<file path="src/rtl/axis_output_pipe_pkg.sv">
// Shared constants for the conv-engine stream pipes: beat geometry, word width
// and the tuser bit that marks configuration beats.
package axis_output_pipe_pkg;

    localparam int AOP_WORD_WIDTH = 8;
    localparam int AOP_COPIES     = 2;
    localparam int AOP_GROUPS     = 2;
    localparam int AOP_MEMBERS    = 8;
    localparam int AOP_IN_WORDS   = AOP_COPIES * AOP_GROUPS * AOP_MEMBERS;
    localparam int AOP_OUT_WORDS  = 8;

    localparam int AOP_TUSER_W          = 1;
    localparam int AOP_TUSER_IS_CONFIG  = 0;

    // Counter width for n narrow beats; never narrower than one bit.
    function automatic int beat_bits(input int n);
        return (n <= 2) ? 1 : $clog2(n);
    endfunction

endpackage

</file>
<file path="src/rtl/axis_pingpong_buffer.sv">
// Two-slot ping-pong buffer carrying a data word plus a last flag.
// Push and pop may coincide; the caller never pushes when full or pops when empty.
module axis_pingpong_buffer #(
    parameter int DATA_W = 256
) (
    input  logic              i_clk,
    input  logic              i_rst,
    input  logic              i_push,
    input  logic [DATA_W-1:0] i_push_data,
    input  logic              i_push_last,
    input  logic              i_pop,
    output logic              o_full,
    output logic              o_empty,
    output logic [DATA_W-1:0] o_rd_data,
    output logic              o_rd_last
);

    logic [DATA_W-1:0] r_data [2];
    logic              r_last [2];
    logic              r_wr_ptr;
    logic              r_rd_ptr;
    logic [1:0]        r_count;

    always_ff @(posedge i_clk) begin
        if (i_rst) begin
            for (int i = 0; i < 2; i++) begin
                r_data[i] <= '0;
                r_last[i] <= 1'b0;
            end
            r_wr_ptr <= 1'b0;
            r_rd_ptr <= 1'b0;
            r_count  <= 2'd0;
        end else begin
            if (i_push) begin
                r_data[r_wr_ptr] <= i_push_data;
                r_last[r_wr_ptr] <= i_push_last;
                r_wr_ptr         <= ~r_wr_ptr;
            end
            if (i_pop) begin
                r_rd_ptr <= ~r_rd_ptr;
            end
            // Simultaneous push and pop leaves the occupancy unchanged.
            case ({i_push, i_pop})
                2'b10:   r_count <= r_count + 2'd1;
                2'b01:   r_count <= r_count - 2'd1;
                default: r_count <= r_count;
            endcase
        end
    end

    assign o_full    = (r_count == 2'd2);
    assign o_empty   = (r_count == 2'd0);
    assign o_rd_data = r_data[r_rd_ptr];
    assign o_rd_last = r_last[r_rd_ptr];

endmodule

</file>
<file path="src/rtl/axis_output_pipe.sv">
// Serializes wide conv-engine result beats onto a narrow AXI-Stream master,
// buffering two wide beats and dropping configuration beats.
module axis_output_pipe
    import axis_output_pipe_pkg::*;
#(
    parameter int COPIES     = AOP_COPIES,
    parameter int GROUPS     = AOP_GROUPS,
    parameter int MEMBERS    = AOP_MEMBERS,
    parameter int WORD_WIDTH = AOP_WORD_WIDTH,
    parameter int OUT_WORDS  = AOP_OUT_WORDS
) (
    input  logic                                     aclk,
    input  logic                                     areset,
    output logic                                     s_axis_tready,
    input  logic                                     s_axis_tvalid,
    input  logic                                     s_axis_tlast,
    input  logic [AOP_TUSER_W-1:0]                   s_axis_tuser,
    input  logic [COPIES*GROUPS*MEMBERS*WORD_WIDTH-1:0] s_axis_tdata,
    input  logic                                     m_axis_tready,
    output logic                                     m_axis_tvalid,
    output logic                                     m_axis_tlast,
    output logic [OUT_WORDS*WORD_WIDTH/8-1:0]        m_axis_tkeep,
    output logic [OUT_WORDS*WORD_WIDTH-1:0]          m_axis_tdata
);

    localparam int IN_WORDS  = COPIES * GROUPS * MEMBERS;
    localparam int IN_BITS   = IN_WORDS * WORD_WIDTH;
    localparam int OUT_BITS  = OUT_WORDS * WORD_WIDTH;
    localparam int BEATS     = IN_WORDS / OUT_WORDS;
    localparam int BITS_BEAT = beat_bits(BEATS);
    localparam logic [BITS_BEAT-1:0] BEAT_LAST = BITS_BEAT'(BEATS - 1);

    if ((IN_WORDS % OUT_WORDS) != 0) begin : g_bad_ratio
        $error("axis_output_pipe: IN_WORDS must be a multiple of OUT_WORDS");
    end

    logic                              w_full;
    logic                              w_empty;
    logic [IN_BITS-1:0]                w_rd_data;
    logic                              w_rd_last;
    logic [BEATS-1:0][OUT_BITS-1:0]    w_slices;
    logic                              w_in_hs;
    logic                              w_push;
    logic                              w_out_hs;
    logic                              w_last_beat;
    logic                              w_pop;
    logic [BITS_BEAT-1:0]              r_beat;

    // Config beats complete the input handshake but never reach the buffer.
    assign w_in_hs     = s_axis_tvalid && s_axis_tready;
    assign w_push      = w_in_hs && !s_axis_tuser[AOP_TUSER_IS_CONFIG];
    assign w_out_hs    = m_axis_tvalid && m_axis_tready;
    assign w_last_beat = (r_beat == BEAT_LAST);
    assign w_pop       = w_out_hs && w_last_beat;

    axis_pingpong_buffer #(
        .DATA_W (IN_BITS)
    ) u_buffer (
        .i_clk       (aclk),
        .i_rst       (areset),
        .i_push      (w_push),
        .i_push_data (s_axis_tdata),
        .i_push_last (s_axis_tlast),
        .i_pop       (w_pop),
        .o_full      (w_full),
        .o_empty     (w_empty),
        .o_rd_data   (w_rd_data),
        .o_rd_last   (w_rd_last)
    );

    always_ff @(posedge aclk) begin
        if (areset) begin
            r_beat <= '0;
        end else if (w_out_hs) begin
            r_beat <= w_last_beat ? '0 : r_beat + 1'b1;
        end
    end

    // Ready comes from buffer occupancy only, held low while in reset.
    assign s_axis_tready = !areset && !w_full;

    assign w_slices      = w_rd_data;
    assign m_axis_tvalid = !w_empty;
    assign m_axis_tdata  = w_slices[r_beat];
    assign m_axis_tlast  = w_rd_last && w_last_beat;
    assign m_axis_tkeep  = '1;

endmodule
</file>
<file path="config.mk">
export PLATFORM = asap7
export DESIGN_NAME = axis_output_pipe
export DESIGN_NICKNAME = d
export VERILOG_FILES = /design/src/rtl/axis_output_pipe_pkg.sv /design/src/rtl/axis_pingpong_buffer.sv /design/src/rtl/axis_output_pipe.sv
export SDC_FILE = /design/constraint.sdc
export NUM_CORES = 1
export LEC_CHECK = 0
export BUFFER_PORTS_ARGS = -buffer_cell BUFx2_ASAP7_75t_R
export CORE_ASPECT_RATIO = 0.6
export CORE_UTILIZATION = 46
export CORNER = BC
export CTS_CLUSTER_DIAMETER = 40
export DETAILED_ROUTE_END_ITERATION = 6
export PLACE_DENSITY_LB_ADDON = 0.12
export SLEW_MARGIN = 20
export SYNTH_ARGS = -nofsm -noshare
export SYNTH_HDL_FRONTEND = slang
export SYNTH_SLANG_ARGS = --single-unit
</file>
<file path="constraint.sdc">
# times in ps, capacitances in fF
create_clock -name aclk -period 285 [get_ports aclk]
set_input_delay 57 -clock aclk [delete_from_list [all_inputs] [get_ports aclk]]
set_output_delay 57 -clock aclk [all_outputs]
set_load 1 [all_outputs]
</file>
<file path="asap7_excerpts/config.mk">
# Excerpt of asap7/config.mk
# The design's config.mk overrides what is set with ?=.
export DONT_USE_CELLS          = *x1p*_ASAP7* *xp*_ASAP7*
export DONT_USE_CELLS          += SDF* ICG*
export PLACE_DENSITY ?= 0.60
export MIN_ROUTING_LAYER       ?= M2
export MIN_CLK_ROUTING_LAYER   ?= M4
export MAX_ROUTING_LAYER       ?= M7
</file>
<file path="asap7_excerpts/tech.lef">
# Excerpt of asap7/lef/asap7_tech_1x_201209.lef
LAYER M2
  TYPE ROUTING ;
  DIRECTION HORIZONTAL ;
  WIDTH 0.018 ;
  PITCH 0.045 0.036 ;
END M2
LAYER M3
  TYPE ROUTING ;
  DIRECTION VERTICAL ;
  PITCH 0.036 ;
  WIDTH 0.018 ;
END M3
LAYER M4
  TYPE ROUTING ;
  DIRECTION HORIZONTAL ;
  PITCH 0.048 ;
  WIDTH 0.024 ;
END M4
LAYER M5
  TYPE ROUTING ;
  DIRECTION VERTICAL ;
  PITCH 0.048 ;
  WIDTH 0.024 ;
END M5
LAYER M6
  TYPE ROUTING ;
  DIRECTION HORIZONTAL ;
  PITCH 0.064 ;
  WIDTH 0.032 ;
END M6
LAYER M7
  TYPE ROUTING ;
  DIRECTION VERTICAL ;
  PITCH 0.064 ;
  WIDTH 0.032 ;
  TYPE ROUTING ;
  DIRECTION VERTICAL ;
END M7
# Excerpt of asap7/lef/asap7sc7p5t_28_R_1x_220121a.lef
SITE asap7sc7p5t
  CLASS CORE ;
  SIZE 0.054 BY 0.270 ;
END asap7sc7p5t
</file>
<file path="asap7_excerpts/setRC.tcl">
# Excerpt of asap7/setRC.tcl
# kohm/um and fF/um, for estimates until the routed wires are extracted.
set_layer_rc -layer M2 -resistance 4.62311E-02 -capacitance 1.84542E-01
set_layer_rc -layer M3 -resistance 3.63251E-02 -capacitance 1.53955E-01
set_layer_rc -layer M4 -resistance 2.03083E-02 -capacitance 1.89434E-01
set_layer_rc -layer M5 -resistance 1.93005E-02 -capacitance 1.71593E-01
set_layer_rc -layer M6 -resistance 1.18619E-02 -capacitance 1.76146E-01
set_layer_rc -layer M7 -resistance 1.25311E-02 -capacitance 1.47030E-01
set_wire_rc -signal -resistance 3.23151E-02 -capacitance 1.73323E-01
set_wire_rc -clock -resistance 5.13971E-02 -capacitance 1.44549E-01
</file>
<file path="asap7_excerpts/cells.lib">
/* Parts of the Liberty data used for synthesis and timing (excerpt, values as in the source). It
   holds, for a selection of cell families, the type with the most total area after synthesis (run
   1). It also covers part of the worst setup path after synthesis (run 1). Some of that path's arcs
   have their delay table, with only the index points near the path's slews and loads. The other
   tables are samples, cut to their first index points. All files have the units and conditions of
   the first. Everything else is left out. */
/* asap7/lib/NLDM/asap7sc7p5t_AO_RVT_FF_nldm_211120.lib.gz */
library (asap7sc7p5t_AO_RVT_FF_nldm_211120) {
  delay_model : table_lookup;
  capacitive_load_unit (1,ff);
  leakage_power_unit : "1pW";
  time_unit : "1ps";
  voltage_unit : "1V";
  input_threshold_pct_fall : 50;
  input_threshold_pct_rise : 50;
  nom_temperature : 0;
  nom_voltage : 0.77;
  output_threshold_pct_fall : 50;
  output_threshold_pct_rise : 50;
  slew_lower_threshold_pct_fall : 10;
  slew_lower_threshold_pct_rise : 10;
  slew_upper_threshold_pct_fall : 90;
  slew_upper_threshold_pct_rise : 90;
  operating_conditions (PVT_0P77V_0C) {
    process : 1;
    temperature : 0;
    voltage : 0.77;
  }
  lu_table_template (delay_template_7x7_x1) {
    variable_1 : input_net_transition;
    variable_2 : total_output_net_capacitance;
  }
  cell (AO21x1_ASAP7_75t_R) {
    area : 0.08748;
    leakage_power () {
      value : 82.0151;
    }
    pin (Y) {
      direction : output;
      function : "(A1 * A2) + (B)";
      timing () {
        related_pin : "A2";
        timing_sense : positive_unate;
        timing_type : combinational;
        cell_fall (delay_template_7x7_x1) {
          index_1 ("5, 10, 20");
          index_2 ("0.72, 1.44, 2.88");
          values ( \
            "13.5205, 15.6911, 19.4653", \
            "14.8948, 17.0571, 20.8193", \
            "17.4909, 19.6835, 23.4778" \
          );
        }
      }
    }
    pin (A1) {
      direction : input;
      capacitance : 0.620008;
    }
    pin (A2) {
      direction : input;
      capacitance : 0.634173;
    }
    pin (B) {
      direction : input;
      capacitance : 0.634463;
    }
  }
}
/* asap7/lib/NLDM/asap7sc7p5t_INVBUF_RVT_FF_nldm_220122.lib.gz */
library (asap7sc7p5t_INVBUF_RVT_FF_nldm_211120) {
  lu_table_template (delay_template_7x7_x1) {
    variable_1 : input_net_transition;
    variable_2 : total_output_net_capacitance;
  }
  cell (BUFx2_ASAP7_75t_R) {
    area : 0.0729;
    pin (Y) {
      direction : output;
      function : "A";
      timing () {
        related_pin : "A";
        timing_sense : positive_unate;
        timing_type : combinational;
        cell_fall (delay_template_7x7_x1) {
          index_1 ("5, 10, 20, 40, 80");
          index_2 ("5.76, 11.52");
          values ( \
            "19.421, 26.363", \
            "21.0313, 27.9712", \
            "24.1683, 31.066", \
            "29.1814, 36.1697", \
            "36.0939, 43.2757" \
          );
        }
      }
    }
    pin (A) {
      direction : input;
      capacitance : 0.577042;
    }
  }
  cell (BUFx3_ASAP7_75t_R) {
    area : 0.08748;
    pin (Y) {
      direction : output;
      function : "A";
      timing () {
        related_pin : "A";
        timing_sense : positive_unate;
        timing_type : combinational;
        cell_fall (delay_template_7x7_x1) {
          index_1 ("10, 20");
          index_2 ("2.88, 5.76, 11.52, 23.04");
          values ( \
            "15.4008, 18.1104, 22.91, 31.9999", \
            "18.4813, 21.196, 26.0084, 35.091" \
          );
        }
      }
    }
    pin (A) {
      direction : input;
      capacitance : 0.693513;
    }
  }
}
/* asap7/lib/NLDM/asap7sc7p5t_OA_RVT_FF_nldm_211120.lib.gz */
library (asap7sc7p5t_OA_RVT_FF_nldm_211120) {
  lu_table_template (delay_template_7x7_x1) {
    variable_1 : input_net_transition;
    variable_2 : total_output_net_capacitance;
  }
  cell (OA21x2_ASAP7_75t_R) {
    area : 0.10206;
    leakage_power () {
      value : 118.393;
    }
    pin (Y) {
      direction : output;
      function : "(A1 * B) + (A2 * B)";
      timing () {
        related_pin : "A2";
        timing_sense : positive_unate;
        timing_type : combinational;
        cell_fall (delay_template_7x7_x1) {
          index_1 ("5, 10");
          index_2 ("1.44, 2.88");
          values ( \
            "16.8908, 19.3758", \
            "18.2879, 20.7219" \
          );
        }
      }
    }
    pin (A1) {
      direction : input;
      capacitance : 0.618357;
    }
    pin (A2) {
      direction : input;
      capacitance : 0.64849;
    }
    pin (B) {
      direction : input;
      capacitance : 0.636321;
    }
  }
}
/* asap7/lib/NLDM/asap7sc7p5t_SIMPLE_RVT_FF_nldm_211120.lib.gz */
library (asap7sc7p5t_SIMPLE_RVT_FF_nldm_250407) {
  power_lut_template (power_template_7x7) {
    variable_1 : input_transition_time;
    variable_2 : total_output_net_capacitance;
  }
  cell (NOR2x1_ASAP7_75t_R) {
    area : 0.08748;
    cell_leakage_power : 45.8729;
    leakage_power () {
      value : 45.8729;
    }
    pin (Y) {
      direction : output;
      function : "(!A * !B)";
      internal_power () {
        related_pin : "B";
        rise_power (power_template_7x7) {
          index_1 ("5, 10, 20");
          index_2 ("0.72, 1.44, 2.88");
          values ( \
            "0.582777, 0.596245, 0.607077", \
            "0.567803, 0.578972, 0.593691", \
            "0.565157, 0.570824, 0.580211" \
          );
        }
      }
    }
    pin (A) {
      direction : input;
      capacitance : 1.08944;
    }
    pin (B) {
      direction : input;
      capacitance : 1.10419;
    }
  }
}
/* asap7/lib/NLDM/asap7sc7p5t_SEQ_RVT_FF_nldm_220123.lib */
library (asap7sc7p5t_SEQ_RVT_FF_nldm_220123) {
  lu_table_template (delay_template_7x7) {
    variable_1 : input_net_transition;
    variable_2 : total_output_net_capacitance;
  }
  power_lut_template (passive_power_template_7x1) {
    variable_1 : input_transition_time;
  }
  cell (DFFHQNx1_ASAP7_75t_R) {
    area : 0.2916;
    leakage_power () {
      value : 150.698;
    }
    pin (QN) {
      direction : output;
      function : "IQN";
      timing () {
        related_pin : "CLK";
        timing_sense : non_unate;
        timing_type : rising_edge;
        cell_fall (delay_template_7x7) {
          index_1 ("5, 10");
          index_2 ("0.72, 1.44");
          values ( \
            "32.221, 35.789", \
            "33.746, 37.3171" \
          );
        }
      }
    }
    pin (CLK) {
      direction : input;
      capacitance : 0.52201;
      internal_power () {
        when : "(!D * !QN)";
        fall_power (passive_power_template_7x1) {
          index_1 ("5, 10, 20");
          values ( \
            "0.729938, 0.724046, 0.718802" \
          );
        }
      }
    }
    pin (D) {
      direction : input;
      capacitance : 0.62135;
    }
    ff (IQN,IQNN) {
      clocked_on : "CLK";
      next_state : "!D";
    }
  }
}
</file>
# Yosys cells after proc, flatten, opt, wreduce, memory -nomap -nowiden

Memories as Yosys holds them, arrays and structs flattened. A register that Yosys moved wholly into a read port is not among the register bits.
Index checks and enable logic that the tools add are counted.

Register bits: 6
Bits in latches: 0
Bits in writable memories: 514
ROM bits: 0
Input bits: 262
Output and inout port bits: 75
Logic and storage cells: 49
Memories: 2

Memories:

| memory          | depth | bits a word | read ports | clocked after memory_dff | write ports | RTL line                   | RTL |
|---|---|---|---|---|---|---|---|
| u_buffer.r_data | 2     | 256         | 1          | 1                        | 2           | axis_pingpong_buffer.sv:18 | `logic [DATA_W-1:0] r_data [2];` |
| u_buffer.r_last | 2     | 1           | 1          | 1                        | 2           | axis_pingpong_buffer.sv:19 | `logic r_last [2];` |

Add/subtract/negate cells: 3
Multipliers: 0
Divide/modulo/power cells: 0
Order comparisons: 1
Eq/ne operators: 4
Shift-type cells: 0
Mux-type cells: 19
Bitwise operators: 2
Reduce and logical (&&, ||, !) cells: 14

Operators with widths:

| kind                | count |
|---|---|
| $mux 256            | 1 |
| $reduce_or 256->1   | 1 |
| $bmux 64 s2         | 1 |
| $mux 64             | 1 |
| $mux 1              | 14 |
| $eq 2x2->1 const B  | 3 |
| $logic_and 1x1->1   | 6 |
| $add 2x1->2 const B | 2 |
| $logic_not 1->1     | 4 |
| $pmux 2 s2          | 1 |
| $lt 2x3->1 const B  | 1 |
| $eq 2x1->1 const B  | 1 |
| $logic_not 2->1     | 1 |
| $mux 2              | 1 |
| $not 1->1           | 2 |
| $reduce_bool 2->1   | 1 |
| $sub 2x1->2 const B | 1 |
| $reduce_or 1->1     | 1 |

# Logic depth before layout (Yosys ltp)

Gate-level depths: netlist (run 1).

Word-level depth: 10
Gate-level depth with buffers: 8
Depth with buffers taken out: 5

# Hierarchy

A second synthesis (run 1) with hierarchy kept.

Cells, all modules: 3,113
Area total of the unflattened synthesis: 381.952 sq um

Modules (own cells, without submodules):

| module               | times used | cells an instance | area an instance (sq um) | seq. area each (sq um) |
|---|---|---|---|---|
| axis_pingpong_buffer | 1          | 2,595             | 337.950                  | 151.340 |
| axis_output_pipe     | 1          | 518               | 44.002                   | 0.583 |

# Worst setup path before layout (run 1)

OpenSTA, ideal clock, no wires.

Kind: flip-flop to output port
From: register (tool-made name)
To: output port m_axis_tdata[55]
Data arrival time: 174.0 ps
Data required time: 228.0 ps
Slack: 54.0 ps
Cell stages (with the launch flop): 8
Path buffers: 4
Path through: DFFHQNx1 > BUFx2 > BUFx3 > BUFx2 > BUFx2 > AO21x1 > AO21x1 > OA21x2

RTL lines:

| what      | RTL line               | RTL |
|---|---|---|
| to (decl) | axis_output_pipe.sv:23 | `output logic [OUT_WORDS*WORD_WIDTH-1:0] m_axis_tdata` |

# Cells and area after synthesis (run 1), for the excerpt's cell types

Instances and area:

| cell type        | count | total area (sq um) |
|---|---|---|
| DFFHQNx1         | 521   | 151.924 |
| NOR2x1           | 579   | 50.651 |
| AO21x1           | 389   | 34.030 |
| OA21x2           | 322   | 32.863 |
| BUFx2            | 337   | 24.567 |
| BUFx3            | 53    | 4.636 |
| other types (17) | 1,253 | 111.566 |
| total            | 3,454 | 410.237 |

# Slew, load and delay along the worst setup path after synthesis (run 1)

OpenSTA, ideal clock, no wires.

Kind: flip-flop to output port
Clock arrival at the launching flip-flop: 0.0 ps

Arc by arc:

| cell type | arc       | edges        | slew at the input (ps) | load (fF) | arc delay (ps) | arrival at the output (ps) |
|---|---|---|---|---|---|---|
| DFFHQNx1  | CLK -> QN | rise -> fall | 0.0                    | 0.58      | 30.0           | 30.0 |
| BUFx2     | A -> Y    | fall -> fall | 12.0                   | 5.88      | 21.8           | 51.8 |
| BUFx3     | A -> Y    | fall -> fall | 17.6                   | 5.77      | 20.5           | 72.3 |
| BUFx2     | A -> Y    | fall -> fall | 13.0                   | 9.80      | 26.8           | 99.1 |
| BUFx2     | A -> Y    | fall -> fall | 27.0                   | 6.72      | 27.1           | 126.2 |
| AO21x1    | A2 -> Y   | fall -> fall | 20.0                   | 0.63      | 17.2           | 143.4 |
| AO21x1    | A2 -> Y   | fall -> fall | 7.0                    | 0.65      | 13.9           | 157.3 |
| OA21x2    | A2 -> Y   | fall -> fall | 7.1                    | 1.00      | 16.7           | 174.0 |

Data arrival time: 174.0 ps
Data required time: 228.0 ps
Slack: 54.0 ps

==> flow_metrics.tcl, run 1 <==
set metrics [dict create \
    async_flop_share_pct 0 \
    worst_setup_path_start_kind "flop" \
    numCtsBuffers 26 \
    grt_usage_pct 13.3 \
    routedWlPerCell_um 2.96 \
    die-width_um 40.6 \
    cts_htree_levels 1 \
    drive_above_1_share_pct 33.9 \
    post-route-util_pct 52.5 \
    port_buffers 328 \
    ys.flop_type "DFFHQNx1" \
    timing.fmax_ghz 2.88 \
    dpl-instance-area_um2 423 \
    synth_common_cells "579 x NOR2x1, 521 x DFFHQNx1, 389 x AO21x1" \
    vias 33887 \
    criticalPathCategory "flop to output port" \
    dp_hpwl_mm 7.03 \
    crit_fanout 13 \
    overflow 0 \
    finalPower_mw 6.11 \
    cts_root_buf "BUFx8" \
    cellPowerDensity_mw_per_mm2 13200 \
    ios 337 \
    synth_top_area_share_pct 37.0 \
    drt-vias-per-instance 8.43 \
    status "finished with violations" \
    timing.slew.headroom_pct 28.3 \
    worst_ir_drop_vdd_v 0.00525 \
    worstPathArrival_ps 291 \
    seq_area_frac_synth_pct 37.0 \
    maxCapViolations 0 \
    slew_violations 0 \
    core_area_um2 884 \
    finish.instance_area_um2 464 \
    synth_warnings 1 \
    synth.largest_area_cell "DFFHQNx1" \
    antenna_cells 0 \
    first_iter_violations 672 \
    endpoint_kind "output port" \
    synth_most_common_cell "NOR2x1" \
    first_pass_iters 4 \
    skew_ps 7.91 \
    finalHoldViolCount 0 \
    worstSkewPairLatency_ps 78 \
    tightest_slew_ps 230 \
    fin_cells 4019 \
    rsz0062_at_grt "true" \
    violations "negative setup slack" \
    grt_first_pass_wirelength_mm 17.5 \
    syn_area_um2 410 \
    dp.cells 3704 \
    synthCells 3454 \
    synth_area_leaders "DFFHQNx1 37%, NOR2x1 12%, AO21x1 8.3%" \
    die_area_mm2 0.00102 \
    period_needed_ps 348 \
    p_leak_nw 331 \
    critical_path_required_ps 228 \
    hold_path.class "primary input to flop" \
    grt_pass1_vias 30654 \
    rows 85 \
    grt_max_degree 112 \
    drc_errors 0 \
    synth_seq_cells 521 \
    setup_slack_ps -62.8 \
    area_growth_pct 13.0 \
    cts_tree "built" \
    clock-sinks 521 \
    die_y_um 25.1 \
    cts_max_path_buffers 3 \
    clkSlewWorstSetupHoldPaths_ps 18 \
    avgSynthCellArea_um2 0.119 \
    wl_mm 11.9 \
    initial_core_util_pct 46.4 \
    finalSetupViolCount 65 \
    finalCritPeriodShare_pct 122 \
    gp_congestion 0.564 \
    synth.distinct_cells 23 \
    fin_nets 4049 \
    ant_nets 0 \
    timing.hold.ws_ps 2.59 \
]
-- worst max-delay path: stages (launching register included) --
cell,delay [ps]
DFFHQNx3,56
BUFx3,19
BUFx12f,15
BUFx16f,21
NAND2x1,7
OA211x2,25
OR3x1,27
OA21x2,17
BUFx2,14
-- placed cells by master (no fill, tap or decap), drive strengths merged --
cell type,netlist,final
AND5,1,1
AND4,257,257
AO221,1,1
OR4,257,257
AO21,389,389
AOI21,2,2
NAND2,196,196
NOR3,1,1
OAI21,1,1
AND3,4,4
AND2,4,4
OA211,194,194
TIEHI,1,8
AO32,1,1
BUF,390,726
XNOR2,2,2
INV,265,274
NOR2,579,579
DFFHQN,521,521
OR3,66,66
OA21,322,322
-- sequential cells by signal, indices dropped and copies added, names as in the netlist, named ones only --
register,cells
r_beat,2
u_buffer.r_count,2
u_buffer.r_data,512
u_buffer.r_last,2
u_buffer.r_rd_ptr,1
u_buffer.r_wr_ptr,1
-- layer usage --
| layer | vias up | routed length, µm | global-route usage, % |
|---|---|---|---|
| M3 | 2266 | 5960 | 28.2 |
| M5 | 4 | 458 | 3.25 |
| M1 | 12591 | - | - |
| M7 | - | 4 | 0.0436 |
| M2 | 18670 | 4420 | 30.2 |
| M6 | 2 | 7 | 0.0787 |
| M4 | 354 | 1060 | 2.51 |
-- stage by stage --
step,TNS [ps],setup WS [ps]
CTS,-3456,-59.3
detailed placement,0,22.4
global route,-4074,-71.8
global placement,0,22.4
finish,-3453,-62.8
floorplan,0,54.0
-- report_power, final --
group / leakage, nW / total, mW / internal (mW) / switching (mW)
registers: 85.7 / 3.01 / 2.91 / 0.0954
logic: 234 / 0.993 / 0.471 / 0.523
clock network: 11.2 / 2.11 / 1.08 / 1.02
total: 331 / 6.11 / 4.47 / 1.64
-- worst paths after layout --
kind	startpoint	endpoint	slack, ps	cells past startpoint
worst max-delay path	flop	m_axis_tdata[2]	-63	8
worst max register to register	u_buffer.r_count[1]	u_buffer.r_data[1][17]	33	7
worst min register to register	u_buffer.r_data[0][137]	u_buffer.r_data[0][137]	51	2
worst min-delay path	s_axis_tdata[147]	u_buffer.r_data[0][147]	3	3
-- layout make-up --
cell class / instances / area [µm²]
repair inverters: 1 / 0.0583
repair buffers: 687 / 63.2
flip-flops and latches: 521 / 152
well taps: 213 / 6.21
clock buffers: 39 / 10.7
clock inverters: 8 / 0.773
fillers: 4623 / 420
multi-input cells: 2277 / 219
inverters: 265 / 11.7
tie cells: 8 / 0.350
-- kinds of logic after synthesis --
family | Yosys count | synth area share (%)
AOI/OAI and AO/OA | 910 | 22.0
xor gates and xnor gates | 2 | 0.0782
buffers and inverters | 655 | 9.95
DFF | 521 | 37.0
other | 1 | 0.0107
and+or+nand+nor | 1365 | 31.0
-- repair_timing --
action	CTS	global route
endpoints found under the hold margin	198	17
pin swaps	7	19
setup endpoints to repair	66	66
setup buffers	7	14
cloned	10	17
resized for setup	59	90
hold buffers	198	17
Power figures use the tool's default switching activity.
==> run 2: changes to the inputs <==
--- a/config.mk
+++ b/config.mk
@@ -5,6 +5,7 @@
 export SDC_FILE = /design/constraint.sdc
 export NUM_CORES = 1
 export LEC_CHECK = 0
+export ABC_AREA = 1
 export BUFFER_PORTS_ARGS = -buffer_cell BUFx2_ASAP7_75t_R
 export CORE_ASPECT_RATIO = 0.6
 export CORE_UTILIZATION = 46
==> run 2 against run 1 <==
The flow still finishes with violations (negative setup slack). Non-clock buffer count grew 51. Wire length shrank 27%. Largest cell class is now sequential cells. Worst hold slack lost 0.16 ps. Setup slack gained 6.8 ps. Clock skew grew 2.1 ps. Synthesized cell count shrank 35%. Critical endpoint is now m_axis_tdata[58]. Sequential cell count is the same. Critical path depth shrank 1.
==> flow_metrics.tcl, run 2 <==
set metrics [dict create \
    grt_pass1_vias 22695 \
    rows 76 \
    port_buffers 328 \
    yosys.area_share.adder_pct 0 \
    antenna_cells 0 \
    endpoint_kind "output port" \
    ant_nets 0 \
    dpl-instance-area_um2 356 \
    setup_slack_ps -56.0 \
    critical_path_required_ps 228 \
    synth_xor_area_share_pct 0.145 \
    area_growth_pct 20.3 \
    avgSynthCellArea_um2 0.147 \
    grt_max_degree 66 \
    synth_area_leaders "DFFHQNx1 46%, OAI22x1 23%, AO21x1 8.4%" \
    synth_compound_area_share_pct 38.2 \
    overflow 0 \
    timing.slew.headroom_pct 32.0 \
    numCtsBuffers 26 \
    first_iter_violations 438 \
    worst_ir_drop_vdd_v 0.00644 \
    maxCapViolations 0 \
    worstPathArrival_ps 284 \
    synth.distinct_cells 23 \
    largest_reg_flops 512 \
    synth_warnings 1 \
    routedWlPerCell_um 2.85 \
    drc_errors 0 \
    synthCells 2260 \
    finalHoldViolCount 0 \
    hold_path.class "primary input to flop" \
    vias 24330 \
    ios 337 \
    tightest_slew_ps 218 \
    gp_congestion 0.556 \
    criticalPathCategory "flop to output port" \
    die_y_um 22.8 \
    synth-simple-area-share_pct 7.15 \
    grt_usage_pct 12.0 \
    dp_hpwl_mm 5.48 \
    synth.largest_area_cell "DFFHQNx1" \
    die_area_um2 837 \
    clkSlewWorstSetupHoldPaths_ps 22 \
    rsz0062_at_grt "true" \
    seq_area_frac_synth_pct 45.7 \
    die-width_um 36.7 \
    first_pass_iters 6 \
    synth_comb_area_leader "compound AO/OA/AOI/OAI gates" \
    wl_mm 8.63 \
    core_area_um2 711 \
    finalSetupViolCount 65 \
    slew_violations 0 \
    synth_seq_cells 521 \
    worst_setup_path_start_kind "flop" \
    grt_first_pass_wirelength_mm 13.0 \
    cts_root_buf "BUFx8" \
    clock-sinks 521 \
    fin_nets 3082 \
    synth_top_area_share_pct 45.7 \
    skew_ps 10.0 \
    initial_core_util_pct 46.7 \
    violations "negative setup slack" \
    synth_common_cells "521 x DFFHQNx1, 514 x OAI22x1, 321 x AO21x1" \
    final_cell_mix "566 x BUFx2, 518 x DFFHQNx1, 514 x OAI22x1" \
    async_flop_share_pct 0 \
    cts_tree "built" \
    drt-vias-per-instance 8.03 \
    cts_htree_levels 1 \
    timing.fmax_ghz 2.93 \
    top_register "u_buffer.r_data" \
    finalCritPeriodShare_pct 120 \
    ys.flop_type "DFFHQNx1" \
    syn_area_um2 332 \
    worstSkewPairLatency_ps 78 \
    period_needed_ps 341 \
    cellPowerDensity_mw_per_mm2 14500 \
    synth_most_common_cell "DFFHQNx1" \
    cts_max_path_buffers 3 \
    status "finished with violations" \
    finish.instance_area_um2 400 \
    layout_commonest_cell "BUFx2" \
    finalPower_mw 5.78 \
    p_leak_nw 242 \
    crit_fanout 33 \
    drive_above_1_share_pct 28.7 \
]
[run 2: changes by cell type after synthesis, moves of 65 or more]
cell,before,now
BUFx2,337,154
AO21x1,389,321
OR3x1,66,0
OAI22x1,0,514
OR4x1,257,0
OAI21x1,1,67
NOR2x1,579,7
AOI21x1,2,132
OA211x2,194,1
AND4x1,257,0
NAND3x1,0,65
OA21x2,322,3
[run 2: worst paths after layout]
path	slack, ps	endpoint	from	depth (start not counted)
min	2	u_buffer.r_data[1][228]	s_axis_tdata[228]	4
max	-56	m_axis_tdata[58]	flop	7
min reg2reg	34	u_buffer.r_data[1][77]	u_buffer.r_data[1][77]	1
max reg2reg	13	u_buffer.r_data[1][73]	u_buffer.r_count[0]	6
[run 2: repair_timing]
| action | in CTS | in global routing |
|---|---|---|
| setup buffers | 22 | 13 |
| gates cloned | 14 | 4 |
| hold buffers | 266 | 4 |
| gates resized for setup | 104 | 44 |
| hold endpoints to repair | 512 | 6 |
| setup endpoints to repair | 65 | 65 |
| pin swaps | 16 | 26 |
[run 2: per-layer routing]
metal / GRT usage, % / up-vias / part of all wire [%] / wire length, µm
M7: 0 / - / 0 / 0
M6: 0 / 0 / 0 / 0
M5: 2.57 / 2 / 3.6 / 313
M4: 2.73 / 294 / 9.0 / 776
M3: 23.2 / 1436 / 46 / 3990
M2: 30.2 / 13551 / 41 / 3550
M1: - / 9047 / - / -
[run 2: layout make-up]
cell class,instances,area (µm²)
tie cells,8,0.350
fillers,3522,312
clock inverters,6,0.919
flip-flops and latches,521,152
clock buffers,41,10.8
inverters,269,11.9
multi-input cells,1256,152
well taps,191,5.57
repair buffers,738,66.5
[run 2: kinds of logic after synthesis]
logic type / count (synthesis)
flip-flops: 521
AO/OA/AOI/OAI: 1039
XOR/XNOR: 3
AND/OR/NAND/NOR: 214
buffers and inverters: 482
other: 1
[run 2: critical path: stages (launching register included)]
cell and delay (ps):
DFFHQNx3 59, BUFx12f 21, BUFx10 21, AO21x1 28, AOI21x1 14, OAI21x1 10, NAND3x1 12, BUFx3 15
[run 2: power by group]
group	leakage [nW]	total (mW)	internal (mW)	switching (mW)
Sequential	85.8	2.98	2.90	0.0886
Combinational	145	0.719	0.319	0.400
Clock	11.2	2.08	1.08	0.995
Total	242	5.78	4.30	1.48
[run 2: stage by stage]
step | TNS (ps) | worst slack (ps) | std cells | hold slack [ps] | utilization (%)
after floorplan | 0 | 61.9 | 2267 | 32.7 | -
after global placement | 0 | 23.9 | 2662 | 33.1 | 50.1
after detailed placement | 0 | 22.2 | 2662 | 33.6 | 50.1
after CTS | -2435 | -43.0 | 3011 | 0.0191 | 55.7
after global routing | -3124 | -62.8 | 3030 | 0.0230 | 56.2
final | -2484 | -56.0 | 3030 | 2.42 | 56.2
==> run 3: changes to the inputs <==
--- a/config.mk
+++ b/config.mk
@@ -12,6 +12,7 @@
 export CORNER = BC
 export CTS_CLUSTER_DIAMETER = 40
 export DETAILED_ROUTE_END_ITERATION = 6
+export MAX_ROUTING_LAYER = M5
 export PLACE_DENSITY_LB_ADDON = 0.12
 export SLEW_MARGIN = 20
 export SYNTH_ARGS = -nofsm -noshare
==> run 3 against run 2 <==
The flow still finishes with violations (negative setup slack). Via count grew 0.98%. First-iteration DRC count fell by 13%. Fmax rose by 3.5%. Critical path depth grew 1. Largest power group unchanged. Combinational power rose by 0.7%. Critical path type unchanged.
==> flow_metrics.tcl, run 3 (same netlist as run 2, synthesis figures left out) <==
set metrics [dict create \
    status "finished with violations" \
    violations "negative setup slack" \
    wl_mm 8.93 \
    finish.instance_area_um2 405 \
    crit_cells 8 \
    drc_errors 0 \
    rows 76 \
    largest_reg_flops 512 \
    slew_violations 0 \
    die_y_um 22.8 \
    grt_pass1_vias 22473 \
    routedWlPerCell_um 2.92 \
    crit_fanout 21 \
    finalSetupViolCount 65 \
    r2r_cells 7 \
    num-fill-cells 3492 \
    cts_tree "built" \
    rr_startpoint "u_buffer.r_count[0]" \
    final_cell_mix "537 x BUFx2, 518 x DFFHQNx1, 514 x OAI22x1" \
    grt_max_degree 44 \
    first_iter_violations 379 \
    r2r_slack_ps 40 \
    cellPowerDensity_mw_per_mm2 14300 \
    p_leak_nw 253 \
    cts_max_path_buffers 3 \
    cpMostUsedCell "BUFx6f" \
    top_register "u_buffer.r_data" \
    drive_above_1_share_pct 29.6 \
    overflow 0 \
    grt_first_pass_wirelength_mm 13.1 \
    initial_core_util_pct 46.7 \
    ant_nets 0 \
    endpoint_kind "output port" \
    worstPathArrival_ps 272 \
    worstSkewPairLatency_ps 75 \
    crit_family "buffers and inverters" \
    skew_ps 7.83 \
    post-place-ws_ps 23.3 \
    numCtsBuffers 25 \
    vias 24569 \
    multi_input_area_um2 152 \
    criticalPathCategory "flop to output port" \
    clock-sinks 521 \
    maxCapViolations 0 \
    dpl-instance-area_um2 357 \
    endpoint "m_axis_tdata[59]" \
    tightest_slew_ps 121 \
    critical_path.cell_chain "BUFx6f, BUFx12f, BUFx6f, AO21x1, AOI21x1, OAI21x1, NAND3x1, BUFx2" \
    worst_setup_path_start_kind "flop" \
    layout_commonest_cell "BUFx2" \
    port_buffers 328 \
    finalCritPeriodShare_pct 116 \
    hold_path.class "primary input to flop" \
    fin_nets 3111 \
    tns_ps -2530 \
    cp_num_buf_inv 4 \
    clkSlewWorstSetupHoldPaths_ps 16 \
    setup_slack_ps -44.3 \
    critical_path_required_ps 228 \
    period_needed_ps 329 \
    die_area_um2 837 \
    finalHoldViolCount 0 \
    drt-vias-per-instance 8.03 \
    reg2reg_to "u_buffer.r_data[0][155]" \
    core_area_um2 711 \
    gp_congestion 0.603 \
    slowest_delay_ps 52 \
    timing.fmax_ghz 3.04 \
    grt_usage_pct 15.9 \
    rsz0062_at_grt "true" \
    cts_root_buf "BUFx8" \
    ios 337 \
    antenna_cells 0 \
    slowest_stage "DFFHQNx3" \
    dp_hpwl_mm 5.65 \
    die-width_um 36.7 \
    area_growth_pct 21.7 \
    final-seq-area_um2 152 \
    timing.slew.headroom_pct 62.3 \
    first_pass_iters 4 \
    worst_ir_drop_vdd_v 0.00592 \
    cts_htree_levels 1 \
]
## run 3: cell types whose count changed in the layout (fill, tap and decap cells not counted), sizes merged
cell,delta
BUF,+27
INV,+2
CKINVDC,-1
## run 3: timing repair
item / in CTS / in global routing
resized for setup: 148 / 71
setup buffers: 30 / 27
gates cloned: 13 / 12
hold endpoints to repair: 496 / 5
hold buffers: 251 / 3
endpoints found under the setup margin: 65 / 65
pin swaps: 26 / 38
## run 3: through the flow
stage                     instances  power, mW  hold slack [ps]  utilization (%)
final                          3058       5.80             4.67             56.9
after global routing           3058       5.91            0.822             56.9
after CTS                      3018       5.80            0.250             55.9
after detailed placement       2679       3.71             33.6             50.2
after global placement         2679       3.70             33.3             50.2
after floorplan                2267       3.53             32.7                -
## run 3: layout make-up
class                           instances  area share [%]
Timing Repair Buffer                  768            17.6
Tie cell                                8          0.0865
Sequential cell                       521            37.6
Tap cell                              191            1.38
Clock buffer                           38            2.70
Clock inverter                          7           0.141
Inverter                              269            2.96
Multi-Input combinational cell       1256            37.5
## run 3: worst min-delay path: cells and delay by family
kind                   cells  cell delay (ps)
buffers and inverters      2               24
AO/OA/AOI/OAI              1                9
## run 3: worst min-delay path by stage
| stage | startpoint | cells past startpoint | slack [ps] | end |
|---|---|---|---|---|
| floorplan | u_buffer.r_data[1][100] | 1 | 33 | u_buffer.r_data[1][100] |
| global placement | u_buffer.r_data[1][119] | 1 | 33 | u_buffer.r_data[1][119] |
| detailed placement | u_buffer.r_data[1][95] | 1 | 34 | u_buffer.r_data[1][95] |
| CTS | s_axis_tdata[183] | 3 | 0.3 | u_buffer.r_data[1][183] |
| global route | s_axis_tdata[43] | 3 | 0.8 | u_buffer.r_data[1][43] |
| finish | s_axis_tdata[43] | 3 | 5 | u_buffer.r_data[1][43] |
## run 3: power by group
group | total (mW) | internal [mW] | switching (mW)
registers | 2.98 | 2.89 | 0.0891
logic | 0.724 | 0.319 | 0.405
clock network | 2.09 | 1.11 | 0.984
## run 3: per-layer routing
| metal | wire length [µm] | global-route usage, % |
|---|---|---|
| M7 | 0 | - |
| M6 | 0 | - |
| M5 | 285 | 2.29 |
| M4 | 764 | 2.39 |
| M3 | 4180 | 24.0 |
| M2 | 3710 | 30.9 |
